`config.mk`:
```
export PLATFORM = ihp-sg13g2
export DESIGN_NAME = serial_word_rx_flat
export DESIGN_NICKNAME = d
export VERILOG_FILES = /design/src/rtl/serial_word_rx_if.sv /design/src/rtl/serial_word_rx.sv /design/src/flat_wrapper.sv
export SDC_FILE = /design/constraint.sdc
export NUM_CORES = 1
export LEC_CHECK = 0
export BUFFER_PORTS_ARGS = -buffer_cell sg13g2_buf_2
export CAP_MARGIN = 0
export CORE_AREA = 35 35 98 101
export DETAILED_ROUTE_END_ITERATION = 10
export DIE_AREA = 0 0 133 136
export PLACE_DENSITY = 0.7
export REMOVE_ABC_BUFFERS = 1
export SYNTH_ARGS = -nofsm -noshare
export SYNTH_HDL_FRONTEND = slang
export SYNTH_SLANG_ARGS = --single-unit
```
`constraint.sdc`:
```
create_clock -name clk -period 2.05 [get_ports clk]
set_clock_uncertainty 0.2 [all_clocks]
set_input_delay 0.205 -clock clk [delete_from_list [all_inputs] [get_ports clk]]
set_output_delay 0.205 -clock clk [all_outputs]
set_load 0.005 [all_outputs]
```
`src/rtl/serial_word_rx_if.sv`:
```
`default_nettype none
// ============================================================================
// Module   : serial_word_rx_if
// Purpose  : Bundles the serial input side (in_valid/start/A/sel) and the
//            parallel valid/ready output side of serial_word_rx.
// Ports    : master - producer of serial bits and consumer of words
//                     (drives in_valid, start, A, sel, out_ready)
//            slave  - the receiver (drives out_data, out_valid, neg_ovf,
//                     overrun)
// Revision : 1.0 - initial release
// ============================================================================
interface serial_word_rx_if #(
  parameter int WIDTH = 8
);
  logic             in_valid;
  logic             start;
  logic             A;
  logic             sel;
  logic             out_ready;
  logic [WIDTH-1:0] out_data;
  logic             out_valid;
  logic             neg_ovf;
  logic             overrun;

  modport master (
    output in_valid, start, A, sel, out_ready,
    input  out_data, out_valid, neg_ovf, overrun
  );

  modport slave (
    input  in_valid, start, A, sel, out_ready,
    output out_data, out_valid, neg_ovf, overrun
  );
endinterface
`default_nettype wire

```
`src/rtl/serial_word_rx.sv`:
```
`default_nettype none
// ============================================================================
// Module   : serial_word_rx
// Purpose  : Receives a WIDTH-bit frame LSB first, one bit per accepted
//            cycle, optionally two's-complementing it on the fly, and offers
//            the assembled word on a valid/ready handshake.
// Ports    : clk  - system clock, rising edge
//            rst  - synchronous active-high reset
//            bus  - serial_word_rx_if.slave:
//                   in_valid/start/A/sel  serial input (sel sampled with start)
//                   out_ready             downstream accepts the word
//                   out_data/out_valid    assembled word and its valid
//                   neg_ovf               most-negative value was negated
//                   overrun               sticky: bit arrived while word held
// Revision : 1.0 - initial release
// ============================================================================
module serial_word_rx #(
  parameter int WIDTH = 8
) (
  input  logic            clk,
  input  logic            rst,
  serial_word_rx_if.slave bus
);

  // Bit counter only ever holds 0..WIDTH-1: the WIDTH-th bit completes the
  // frame and resets it, so $clog2(WIDTH) bits suffice.
  localparam int CW = (WIDTH > 2) ? $clog2(WIDTH) : 1;
  localparam logic [CW-1:0] LAST_IDX = CW'(WIDTH - 1);

  typedef enum logic [1:0] {
    IDLE  = 2'd0,
    SHIFT = 2'd1,
    HOLD  = 2'd2
  } state_t;

  state_t           state_q, state_d;
  logic [WIDTH-1:0] data_q,  data_d;
  logic             valid_q, valid_d;
  logic             neg_q,   neg_d;
  logic             ovr_q,   ovr_d;
  logic [CW-1:0]    count_q, count_d;
  logic             seen_q,  seen_d;
  logic             sel_q,   sel_d;

  // Per-cycle decode of what happens to the incoming bit.
  logic take_start;   // bit is accepted as bit 0 of a new frame
  logic take_bit;     // bit is accepted as a continuation bit
  logic eff_sel;      // sel in force for this bit
  logic eff_seen;     // "a 1 was already seen" in force for this bit
  logic bit_b;        // transformed bit shifted into the word

  always_ff @(posedge clk) begin
    if (rst) begin
      state_q <= IDLE;
      data_q  <= '0;
      valid_q <= 1'b0;
      neg_q   <= 1'b0;
      ovr_q   <= 1'b0;
      count_q <= '0;
      seen_q  <= 1'b0;
      sel_q   <= 1'b0;
    end else begin
      state_q <= state_d;
      data_q  <= data_d;
      valid_q <= valid_d;
      neg_q   <= neg_d;
      ovr_q   <= ovr_d;
      count_q <= count_d;
      seen_q  <= seen_d;
      sel_q   <= sel_d;
    end
  end

  always_comb begin
    state_d    = state_q;
    data_d     = data_q;
    valid_d    = valid_q;
    neg_d      = neg_q;
    ovr_d      = ovr_q;
    count_d    = count_q;
    seen_d     = seen_q;
    sel_d      = sel_q;
    take_start = 1'b0;
    take_bit   = 1'b0;

    case (state_q)
      IDLE: begin
        // Stray bits without a start marker are silently ignored.
        if (bus.in_valid && bus.start) begin
          take_start = 1'b1;
        end
      end

      SHIFT: begin
        // A start mid-frame abandons the partial frame; the stale bits in
        // data_q are flushed by the WIDTH shifts of the new frame.
        if (bus.in_valid) begin
          if (bus.start) begin
            take_start = 1'b1;
          end else begin
            take_bit = 1'b1;
          end
        end
      end

      HOLD: begin
        if (valid_q && bus.out_ready) begin
          valid_d = 1'b0;
          neg_d   = 1'b0;
          state_d = IDLE;
          // Zero-bubble: a start on the handshake edge opens the next frame.
          if (bus.in_valid && bus.start) begin
            take_start = 1'b1;
          end
        end else if (bus.in_valid) begin
          ovr_d = 1'b1;
        end
      end

      default: begin
        state_d = IDLE;
      end
    endcase

    // Serial two's complement: copy bits up to and including the first 1,
    // invert every bit after it. The start bit always sees an empty history.
    eff_sel  = take_start ? bus.sel : sel_q;
    eff_seen = take_start ? 1'b0    : seen_q;
    bit_b    = (eff_sel && eff_seen) ? ~bus.A : bus.A;

    if (take_start || take_bit) begin
      data_d = {bit_b, data_q[WIDTH-1:1]};
      seen_d = eff_seen | bus.A;
    end

    if (take_start) begin
      sel_d   = bus.sel;
      count_d = CW'(1);
      state_d = SHIFT;
    end

    if (take_bit) begin
      if (count_q == LAST_IDX) begin
        state_d = HOLD;
        valid_d = 1'b1;
        count_d = '0;
        // seen_q here covers bits 0..WIDTH-2 exactly, so no 1 before and a
        // 1 now means the raw frame was the most-negative value.
        neg_d   = sel_q & ~seen_q & bus.A;
      end else begin
        count_d = count_q + CW'(1);
      end
    end
  end

  assign bus.out_data  = data_q;
  assign bus.out_valid = valid_q;
  assign bus.neg_ovf   = neg_q;
  assign bus.overrun   = ovr_q;

endmodule
`default_nettype wire

```
`src/flat_wrapper.sv`:
```
// flat-port wrapper written by rule: the top's interface ports become plain ports
module serial_word_rx_flat 
#(
  parameter int WIDTH = 8
)
  (clk, rst, bus_in_valid, bus_start, bus_A, bus_sel, bus_out_ready, bus_out_data, bus_out_valid, bus_neg_ovf, bus_overrun);
  serial_word_rx_if #(.WIDTH(WIDTH)) bus_i ();
  input  logic clk;
  input  logic rst;
  input wire logic [$bits(bus_i.in_valid)-1:0] bus_in_valid;
  input wire logic [$bits(bus_i.start)-1:0] bus_start;
  input wire logic [$bits(bus_i.A)-1:0] bus_A;
  input wire logic [$bits(bus_i.sel)-1:0] bus_sel;
  input wire logic [$bits(bus_i.out_ready)-1:0] bus_out_ready;
  output wire logic [$bits(bus_i.out_data)-1:0] bus_out_data;
  output wire logic [$bits(bus_i.out_valid)-1:0] bus_out_valid;
  output wire logic [$bits(bus_i.neg_ovf)-1:0] bus_neg_ovf;
  output wire logic [$bits(bus_i.overrun)-1:0] bus_overrun;
  assign bus_i.in_valid = bus_in_valid;
  assign bus_i.start = bus_start;
  assign bus_i.A = bus_A;
  assign bus_i.sel = bus_sel;
  assign bus_i.out_ready = bus_out_ready;
  assign bus_out_data = bus_i.out_data;
  assign bus_out_valid = bus_i.out_valid;
  assign bus_neg_ovf = bus_i.neg_ovf;
  assign bus_overrun = bus_i.overrun;
  serial_word_rx #(.WIDTH(WIDTH)) u_core (.clk(clk), .rst(rst), .bus(bus_i));
endmodule
```
==> results by group, run 1 <==
Synth
  – Synth warnings: 1
  – Register area share after synthesis: 55.0%
  – Synth area leaders: dfrbpq_1, a21oi_1, nand2_1
  – #FFs+latches synth: 18
  – Cell variety after synth: 24
  – Syn avg cell area: 16.7 µm²
  – Cells after Synth: 96
  – Synth top area share: 55.0%
  – Ys flop type: dfrbpq_1
  – Post-Syn Area: ~0.0016 mm²
  – Synth top cells by count: dfrbpq_1, nand2_1, a21oi_1, nand4_1
  – Most frequent cell after synthesis: dfrbpq_1
  – Area leader, netlist: dfrbpq_1

Global routing
  – Total GRT Usage: under 10%
  – Global-route wire length before repair: 4680 µm
  – Largest net degree at the start of global routing: 9
  – Grt total ovfl: 0
  – Antenna violations before repair: 0
  – Number of global-route vias before repair: roughly 750

Min path
  – Min-Delay Path Class: primary input to register
  – Hold Path End: u_core.bus.overrun$_SDFFE_PP0P_
  – Hold Startpoint: bus_in_valid
  – Hold path cells: 3

Floorplanning
  – Die width: 133 µm
  – Die height: 136 µm
  – I/O Pins: 18
  – Placeable core region: roughly 0.0038 mm²
  – TAP cells: 0
  – FP Rows: 16
  – Initial Utilization: around 42%
  – Die ar.: 0.0181 mm²

Cells and area
  – Share of layout cells above drive strength 1: between 10% and 20%
  – Ant. Diodes: 0
  – Final nets: 143
  – Final std cells w/o fill: 136
  – Fillers: 247
  – Core Util, Final: 50.3%
  – Area delta synth->final: 19.5%

Worst setup path
  – Worst Setup End Kind: register
  – RR Startpoint: u_core.state_q[0]$_SDFF_PP0_
  – Crit path max fanout: 8
  – Arr. time, crit path: approximately 1200 ps
  – Reg2reg path depth: 5
  – CP max stage cell: dfrbpq_1
  – Crit path launch type: register
  – Critical path class: register to register
  – Cell Chain, Critical Path: nand3b_1 -> a21oi_1 -> buf_1 -> nand4_1 -> nand4_1
  – CP most frequent cell: nand4_1
  – CP required: between 1500 and 2000 ps
  – RR Endpoint: u_core.bus.out_data[7]$_SDFFE_PP0P_
  – Worst reg-to-reg setup slack: 720 ps
  – CP peak stage delay: 210 ps

Timing
  – Final setup TNS: 0 ps
  – Worst-margin pin slew: 206 ps
  – RSZ-0062 raised after global routing: no
  – Hold_ws: 35.9 ps
  – Final Critical Period: 1330 ps
  – Peak Freq: approximately 0.75 GHz
  – Setup violators final: 0
  – Final Max Slew Viols: 0
  – Max-fanout violation count: 0
  – Final hold vios: 0
  – Relative slew margins: between 90% and 100%
  – Final Cycle Share: 64.7%

Clocking
  – Cts hold-fix bufs: 0
  – Clock Path Buffers: 2
  – Clk sinks: 18
  – Resize count post-CTS: 0
  – Worst-path clk slew: about 60 ps
  – Postcts setup bufs: 0
  – CTS H-tree depth: 2
  – Root Driver: buf_2
  – Clock buffer count from CTS: 5
  – Worst-Skew Late Latency: roughly 190 ps
  – CTS tree: built

Placement
  – PortBufs: 17
  – Inst Count DP: approximately 130
  – GP Congestion: 0.471
  – Dpl hpwl: around 2500 µm

Detailed routing
  – WL Metal2: 1730 µm
  – Vias after detailed routing: 720
  – DR WL Metal4: 40 µm
  – Drt first pass iters: 4
  – Remaining DRCs: 0
  – DR WL Metal3: 1280 µm
  – Via density: roughly 5.3
  – Routed len/inst: 22.4 µm
  – Total routed wirelength: about 3000 µm
  – Final ANT Viol Nets: 0
  – Initial drt markers: 35

Pwr
  – Worst VDD drop: 3.00 mV
  – Pwr dens: 338 mW/mm²
  – Static Leak: between 100 and 150 nW

Run status
  – Status: complete, no violations

Job
  – MaxCap Viol Count: 0
-- per-stage QoR --
stage / cell area, µm² / power [mW] / setup slack, ps
global placement: 1860 / 0.525 / 763
global route: 1910 / 0.668 / 613
detailed placement: 1860 / 0.526 / 682
CTS: 1910 / 0.652 / 712
floorplan: 1680 / 0.510 / 892
finish: 1910 / 0.646 / 724
-- worst max-delay path by stage --
stage,start,to,cells past startpoint
floorplan,u_core.bus.out_valid$_SDFF_PP0_,u_core.bus.out_data[7]$_SDFFE_PP0P_,4
global placement,bus_out_ready,u_core.bus.out_data[7]$_SDFFE_PP0P_,6
detailed placement,bus_out_ready,u_core.bus.out_data[7]$_SDFFE_PP0P_,6
CTS,u_core.bus.out_valid$_SDFF_PP0_,u_core.bus.out_data[7]$_SDFFE_PP0P_,5
global route,u_core.bus.out_valid$_SDFF_PP0_,u_core.bus.out_data[7]$_SDFFE_PP0P_,5
finish,u_core.state_q[0]$_SDFF_PP0_,u_core.bus.out_data[7]$_SDFFE_PP0P_,5
-- cell families (layout without fill, tap and decap cells) --
kind of cell,after synthesis,count (layout),synth area share [%]
and+or+nand+nor,46,46,25.9
muxes,2,2,2.27
DFF,18,18,55.0
buffers and inverters,9,32,4.42
other,1,18,0.453
AOI/OAI and AO/OA,20,20,11.9
-- metal layers --
| layer | share of wire, % | vias up | GRT usage (%) |
|---|---|---|---|
| Metal5 | 0 | - | 0 |
| Metal4 | 1.3 | 0 | 0 |
| Metal3 | 42 | 10 | 3.67 |
| Metal2 | 57 | 308 | 6.36 |
| Metal1 | - | 402 | - |
-- placed cells by master (no fill, tap or decap) --
| cell type | n |
|---|---|
| buf_2 | 22 |
| dfrbpq_1 | 18 |
| tiehi | 18 |
| nand2_1 | 16 |
| a21oi_1 | 13 |
| inv_1 | 7 |
| nand4_1 | 6 |
| nor2_1 | 5 |
| o21ai_1 | 4 |
| nand3b_1 | 3 |
| nand2b_1 | 3 |
| buf_1 | 3 |
| a21o_1 | 2 |
| nor2b_2 | 2 |
| nand3_1 | 2 |
| nor2b_1 | 2 |
| mux2_1 | 2 |
| nor3_1 | 2 |
| a22oi_1 | 1 |
| or2_1 | 1 |
| nor4_1 | 1 |
| nor2_2 | 1 |
| and3_1 | 1 |
| and2_1 | 1 |
-- final cells by class --
| type | instances | area [µm²] | area share [%] |
|---|---|---|---|
| timing repair buffer | 20 | 176 | 9.19 |
| multi-input combinational | 68 | 642 | 33.6 |
| clock inverter | 2 | 10.9 | 0.569 |
| tie | 18 | 131 | 6.82 |
| sequential | 18 | 882 | 46.1 |
| clock buffer | 5 | 45.4 | 2.37 |
| inverter | 5 | 27.2 | 1.42 |
-- state kept, by name (all words and copies together), names as in the netlist --
signal                flops
u_core.bus.overrun        1
u_core.bus.out_data       8
u_core.bus.out_valid      1
u_core.count_q            3
u_core.sel_q              1
u_core.seen_q             1
u_core.bus.neg_ovf        1
u_core.state_q            2
-- worst max-delay path: cells and delay by family, from the launching register on --
family          cells  cell delay (ps)
simple gates        3              400
flops               1              210
buf+inv             1              200
compound gates      1              190
-- report_power, final --
group,internal [mW],switching [mW]
Sequential,0.480,0.00364
Clock,0.0514,0.0768
Combinational,0.0130,0.0211
Total,0.545,0.102
Note: power is estimated with default switching activity, not from simulation.
==> run 2: changes to the inputs <==
==> constraint.sdc (replaced) <==
create_clock -name clk -period 1.4 [get_ports clk]
set_clock_uncertainty 0.2 [all_clocks]
set_input_delay 0.14 -clock clk [delete_from_list [all_inputs] [get_ports clk]]
set_output_delay 0.14 -clock clk [all_outputs]
set_load 0.005 [all_outputs]
==> run 2 against run 1 <==
First-iteration DRC count fell by 37%. Highest routed layer unchanged. Largest power group unchanged. Design area rose by 3.7%. Sequential power rose by 46%.
==> results by group, run 2 (synthesis gave the netlist of run 1 again) <==
Run status
  – Status: complete, no violations

Detailed routing
  – Initial drt markers: 22
  – Total routed wirelength: approximately 3000 µm
  – Final ANT Viol Nets: 0
  – Routed len/inst: 21.4 µm
  – Remaining DRCs: 0
  – Drt first pass iters: 4
  – Vias after detailed routing: ~750
  – Via density: 5.34

Worst setup path
  – Worst Setup End Kind: register
  – RR Startpoint: u_core.state_q[0]$_SDFF_PP0_
  – Crit path max fanout: 4
  – Worst setup path startpoint: bus_in_valid
  – RR Endpoint: u_core.bus.neg_ovf$_SDFF_PP0_
  – Worst reg-to-reg setup slack: 160 ps
  – Crit path launch type: primary input
  – Critical Path End: u_core.bus.neg_ovf$_SDFF_PP0_
  – Reg2reg path depth: 4
  – Critical path class: primary input to register
  – Arr. time, crit path: approximately 1200 ps
  – CP required: 1270 ps

Floorplanning
  – Initial Utilization: between 40% and 50%
  – FP Rows: 16
  – Placeable core region: ~0.0038 mm²
  – Die width: about 130 µm
  – Die ar.: 0.0181 mm²
  – I/O Pins: 18
  – TAP cells: 0
  – Die height: 136 µm

Global routing
  – Number of global-route vias before repair: 781
  – Global-route wire length before repair: 4690 µm
  – Antenna violations before repair: 0
  – Grt total ovfl: 0
  – Largest net degree at the start of global routing: 9
  – Total GRT Usage: ~2.4%

Timing
  – Final Max Slew Viols: 0
  – Final worst slack: 39.6 ps
  – Max-fanout violation count: 0
  – Final setup TNS: 0 ps
  – Final Critical Period: 1360 ps
  – RSZ-0062 raised after global routing: no
  – Worst-margin pin slew: 209 ps
  – Final hold vios: 0
  – Relative slew margins: 91.6%
  – Peak Freq: 0.735 GHz
  – Final Cycle Share: 97.2%
  – Setup violators final: 0

Placement
  – Inst Count DP: 129
  – Pre-CTS WS: 114 ps
  – Dpl hpwl: 2410 µm
  – GP Congestion: around 0.47
  – PortBufs: 17
  – Placed cell area: 0.00186 mm²

Pwr
  – Pwr dens: roughly 480 mW/mm²
  – Static Leak: 119 nW
  – Worst VDD drop: 3.22 mV
  – Final Power: 956 µW

Clocking
  – CTS tree: built
  – CTS H-tree depth: 2
  – Clk sinks: 18
  – Root Driver: buf_2
  – Clock Path Buffers: 2
  – Postcts setup bufs: 0
  – Worst-Skew Late Latency: approximately 200 ps
  – Clock buffer count from CTS: 5
  – Worst-path clk slew: 50 ps

Cells and area
  – Share of layout cells above drive strength 1: 18.6%
  – Most common cell after layout, fill and taps aside: buf_2
  – Final instance area: 0.00198 mm²
  – Ant. Diodes: 0
  – Max FFs per register: 8
  – Final nets: 147
  – Final std cells w/o fill: 140
  – Commonest non-fill, non-tap cells in the layout: buf_2, dfrbpq_1, tiehi
  – Area delta synth->final: 23.9%

Job
  – MaxCap Viol Count: 0

Min path
  – Min-Delay Path Class: primary input to register
run 2: critical path, stage by stage:
cell,delay (ps)
dlygate4sd3_1,340
buf_2,90
nor2b_2,140
nand4_1,210
nor2_2,130
mux2_1,180
run 2: power by group:
group,switching [mW],internal (mW)
sequential,0.00513,0.703
clock,0.115,0.0753
combinational,0.0316,0.0252
total,0.152,0.804
run 2: repair_timing:
| item | in CTS | in global routing |
|---|---|---|
| setup endpoints to repair | 0 | 7 |
| gates resized for setup | 0 | 1 |
| hold endpoints to repair | 3 | 1 |
| hold buffers | 3 | 1 |
run 2: routing by layer:
metal   wire (µm)  global-route usage (%)
Metal5          0                       0
Metal4         30                       0
Metal3       1320                    3.99
Metal2       1640                    5.86
run 2: area by class of cell:
| type | count | area [µm²] |
|---|---|---|
| clock buffer | 5 | 45.4 |
| clock inverter | 2 | 10.9 |
| fill | 229 | 1820 |
| inverter | 5 | 27.2 |
| multi-input combinational | 68 | 648 |
| sequential | 18 | 882 |
| tie | 18 | 131 |
| timing repair buffer | 24 | 241 |
run 2: how the worst min path moves through the flow:
stage	start	to	slack (ps)	depth (start not counted)
after floorplan	rst	u_core.bus.out_data[0]$_SDFFE_PP0P_	-7	1
after global placement	u_core.bus.overrun$_SDFFE_PP0P_	u_core.bus.overrun$_SDFFE_PP0P_	80	2
after detailed placement	u_core.bus.overrun$_SDFFE_PP0P_	u_core.bus.overrun$_SDFFE_PP0P_	80	2
after CTS	bus_sel	u_core.sel_q$_SDFF_PP0_	4	3
after global routing	bus_out_ready	u_core.bus.out_valid$_SDFF_PP0_	7	4
final	bus_out_ready	u_core.bus.out_valid$_SDFF_PP0_	20	4
run 2: through the flow:
| step | utilization (%) | hold WS, ps |
|---|---|---|
| after floorplan | - | -7.28 |
| after global placement | 48.9 | 78.8 |
| after global routing | 52.2 | 7.36 |
| final | 52.2 | 22.8 |
| after CTS | 51.6 | 3.60 |
| after detailed placement | 48.9 | 79.3 |
==> run 3: changes to the inputs <==
--- a/config.mk
+++ b/config.mk
@@ -5,12 +5,14 @@
 export SDC_FILE = /design/constraint.sdc
 export NUM_CORES = 1
 export LEC_CHECK = 0
+export ABC_AREA = 1
 export BUFFER_PORTS_ARGS = -buffer_cell sg13g2_buf_2
 export CAP_MARGIN = 0
 export CORE_AREA = 35 35 98 101
+export CTS_CLUSTER_SIZE = 7
 export DETAILED_ROUTE_END_ITERATION = 10
 export DIE_AREA = 0 0 133 136
-export PLACE_DENSITY = 0.7
+export PLACE_DENSITY = 0.69
 export REMOVE_ABC_BUFFERS = 1
 export SYNTH_ARGS = -nofsm -noshare
 export SYNTH_HDL_FRONTEND = slang
==> run 3 against run 2 <==
Hold slack better by 29 ps. Sequential power is 3.2% higher. Register-to-register slack better by 40 ps. Global-route usage hardly changed. Setup slack better by 54 ps.
==> results by group, run 3 <==
Detailed routing
  – Final ANT Viol Nets: 0
  – Initial drt markers: 37
  – Vias after detailed routing: 719
  – Via density: roughly 4.9
  – Remaining DRCs: 0
  – Total routed wirelength: approximately 2900 µm
  – Drt first pass iters: 4
  – Routed len/inst: 19.9 µm

Synth
  – Synth top cells by count: dfrbpq_1, inv_1, a21oi_1, nand2_1, o21ai_1
  – Cell variety after synth: 20
  – Synth top area share: 56.1%
  – Synth area leaders: dfrbpq_1, a21oi_1, o21ai_1
  – #FFs+latches synth: 18
  – Most frequent cell after synthesis: dfrbpq_1
  – Syn avg cell area: 15.7 µm²
  – Area leader, netlist: dfrbpq_1
  – Synth warnings: 1
  – Ys flop type: dfrbpq_1
  – Cells after Synth: 100
  – Register area share after synthesis: 56.1%
  – Post-Syn Area: 0.00157 mm²

Placement
  – Dpl hpwl: 2380 µm
  – GP Congestion: 0.481
  – PortBufs: 17
  – Pre-CTS WS: 185 ps
  – Placed cell area: between 0.0015 and 0.002 mm²

Pwr
  – Switching power: 167 µW
  – Final Power: 998 µW
  – Flop pwr share: 73.3%
  – Internal power: 830 µW
  – Clock share of power: 19.0%
  – Worst VDD drop: 3.82 mV
  – Combinational power share: 7.7%
  – Pwr dens: between 500 and 600 mW/mm²
  – Static Leak: 119 nW
  – Switching Share: 16.8%

Cells and area
  – Final instance area: 0.00199 mm²
  – Ant. Diodes: 0
  – Final nets: 155
  – Commonest non-fill, non-tap cells in the layout: buf_2, inv_1, dfrbpq_1, tiehi, a21oi_1
  – Area delta synth->final: 26.4%
  – Max FFs per register: 8
  – Share of layout cells above drive strength 1: between 20% and 30%
  – Most common cell after layout, fill and taps aside: buf_2

Floorplanning
  – Die width: 133 µm
  – Die ar.: 0.0181 mm²
  – Initial Utilization: 41.4%
  – Placeable core region: 0.00380 mm²
  – TAP cells: 0
  – FP Rows: 16
  – Die height: ~140 µm
  – I/O Pins: 18

Min path
  – Min-Delay Path Class: primary input to register
  – Hold Startpoint: bus_start

Run status
  – Status: complete, no violations

Global routing
  – Total GRT Usage: 2.37%
  – Antenna violations before repair: 0
  – Global-route wire length before repair: roughly 4600 µm
  – Largest net degree at the start of global routing: 9
  – Grt total ovfl: 0
  – Number of global-route vias before repair: about 740

Worst setup path
  – RR Startpoint: u_core.state_q[1]$_SDFF_PP0_
  – Cell Chain, Critical Path: dlygate4sd3_1 -> buf_2 -> nand3_1 -> nand2_1 -> nand2_2 -> nand2_2 -> buf_2 -> o21ai_1 -> a21oi_1
  – Reg2reg path depth: 6
  – Worst reg-to-reg setup slack: 200 ps
  – CP peak stage delay: 340 ps
  – Arr. time, crit path: 1170 ps
  – Crit path launch type: primary input
  – Critical path class: primary input to register
  – CP required: 1260 ps
  – Worst Setup End Kind: register
  – Levels on crit path: 9
  – Delay-heaviest family, CP: buffers and inverters
  – Critical Path End: u_core.bus.out_data[4]$_SDFFE_PP0P_
  – Buf+Inv Stages, Crit Path: 3
  – Crit path max fanout: 8
  – Worst setup path startpoint: bus_out_ready
  – RR Endpoint: u_core.state_q[1]$_SDFF_PP0_
  – CP max stage cell: dlygate4sd3_1

Timing
  – Max-fanout violation count: 0
  – Worst-margin pin slew: roughly 210 ps
  – Peak Freq: 0.766 GHz
  – Final Critical Period: 1310 ps
  – Hold_ws: around 52 ps
  – Final Cycle Share: between 90 and 100%
  – Setup violators final: 0
  – Relative slew margins: 91.4%
  – Final setup TNS: 0 ps
  – RSZ-0062 raised after global routing: no
  – Final hold vios: 0
  – Final Max Slew Viols: 0
  – Final worst slack: 94.1 ps

Clocking
  – Worst-path clk slew: about 60 ps
  – CTS tree: built
  – Worst-Skew Late Latency: 190 ps
  – Clock Path Buffers: 2
  – Clk sinks: 18
  – Postcts setup bufs: 0
  – Clock buffer count from CTS: 5
  – CTS H-tree depth: 2
  – Root Driver: buf_2

Job
  – MaxCap Viol Count: 0
## run 3: changes by cell type after synthesis, sizes merged, moves of 2 or more
cell / change
nand3b: -3
nand2: -2
o21ai: +7
inv: +13
a21o: -2
mux2: -2
buf: -2
a21oi: +3
nor2b: -3
nand4: -4
## run 3: logic make-up (layout without fill, tap and decap cells)
| family | count (synthesis) | count (layout) | synth area share, % |
|---|---|---|---|
| simple gates | 31 | 31 | 17.0 |
| buf+inv | 20 | 51 | 8.65 |
| other cells | 1 | 18 | 0.461 |
| xor+xnor | 1 | 1 | 0.923 |
| flops | 18 | 18 | 56.1 |
| compound gates | 29 | 29 | 17.0 |
## run 3: metrics by stage
| stage | std cells | utilization, % |
|---|---|---|
| 3_3_place_gp | 136 | 48.6 |
| 4_1_cts | 148 | 52.2 |
| 5_1_grt | 148 | 52.3 |
| 6_report | 148 | 52.3 |
| 3_5_place_dp | 136 | 48.6 |
| 2_1_floorplan | 115 | - |
## run 3: worst reg2reg max path, stage by stage, from the launching register on
cell,delay (ps)
dfrbpq_1,230
inv_4,40
nand2_2,70
nor2_2,130
nand4_1,220
buf_1,130
a21oi_1,70
## run 3: how the worst min path moves through the flow
stage	end	slack [ps]	cells past startpoint
3_3_place_gp	u_core.bus.overrun$_SDFFE_PP0P_	80	2
3_5_place_dp	u_core.bus.out_data[0]$_SDFFE_PP0P_	90	2
6_report	u_core.state_q[0]$_SDFF_PP0_	50	5
5_1_grt	u_core.state_q[0]$_SDFF_PP0_	50	5
2_1_floorplan	u_core.bus.out_valid$_SDFF_PP0_	-7	1
4_1_cts	u_core.state_q[0]$_SDFF_PP0_	50	5
## run 3: timing repair
item / in CTS / in global routing
setup endpoints to repair: 0 / 7
hold buffers: 5 / 0
resized for setup: 0 / 2
hold endpoints to repair: 6 / 0
## run 3: final cells by class
class | instances | area (µm²)
multi-input combinational | 61 | 548
inverter | 18 | 103
clock inverter | 2 | 10.9
sequential | 18 | 882
fill | 234 | 1810
tie | 18 | 131
clock buffer | 5 | 45.4
timing repair buffer | 26 | 269
## run 3: per-layer routing
layer / global-route usage [%] / routed length, µm / vias up
Metal5: 0 / 0 / -
Metal4: 0 / 56 / 0
Metal3: 4.01 / 1340 / 13
Metal2: 5.68 / 1540 / 291
Metal1: - / - / 415
## run 3: power groups by stage
stage               Clock [mW]  Sequential (mW)  Combinational (mW)
floorplan                    0            0.741              0.0363
global placement             0            0.742              0.0673
detailed placement           0            0.743              0.0684
CTS                      0.196            0.731              0.0776
global route             0.216            0.732              0.0884
finish                   0.190            0.731              0.0768
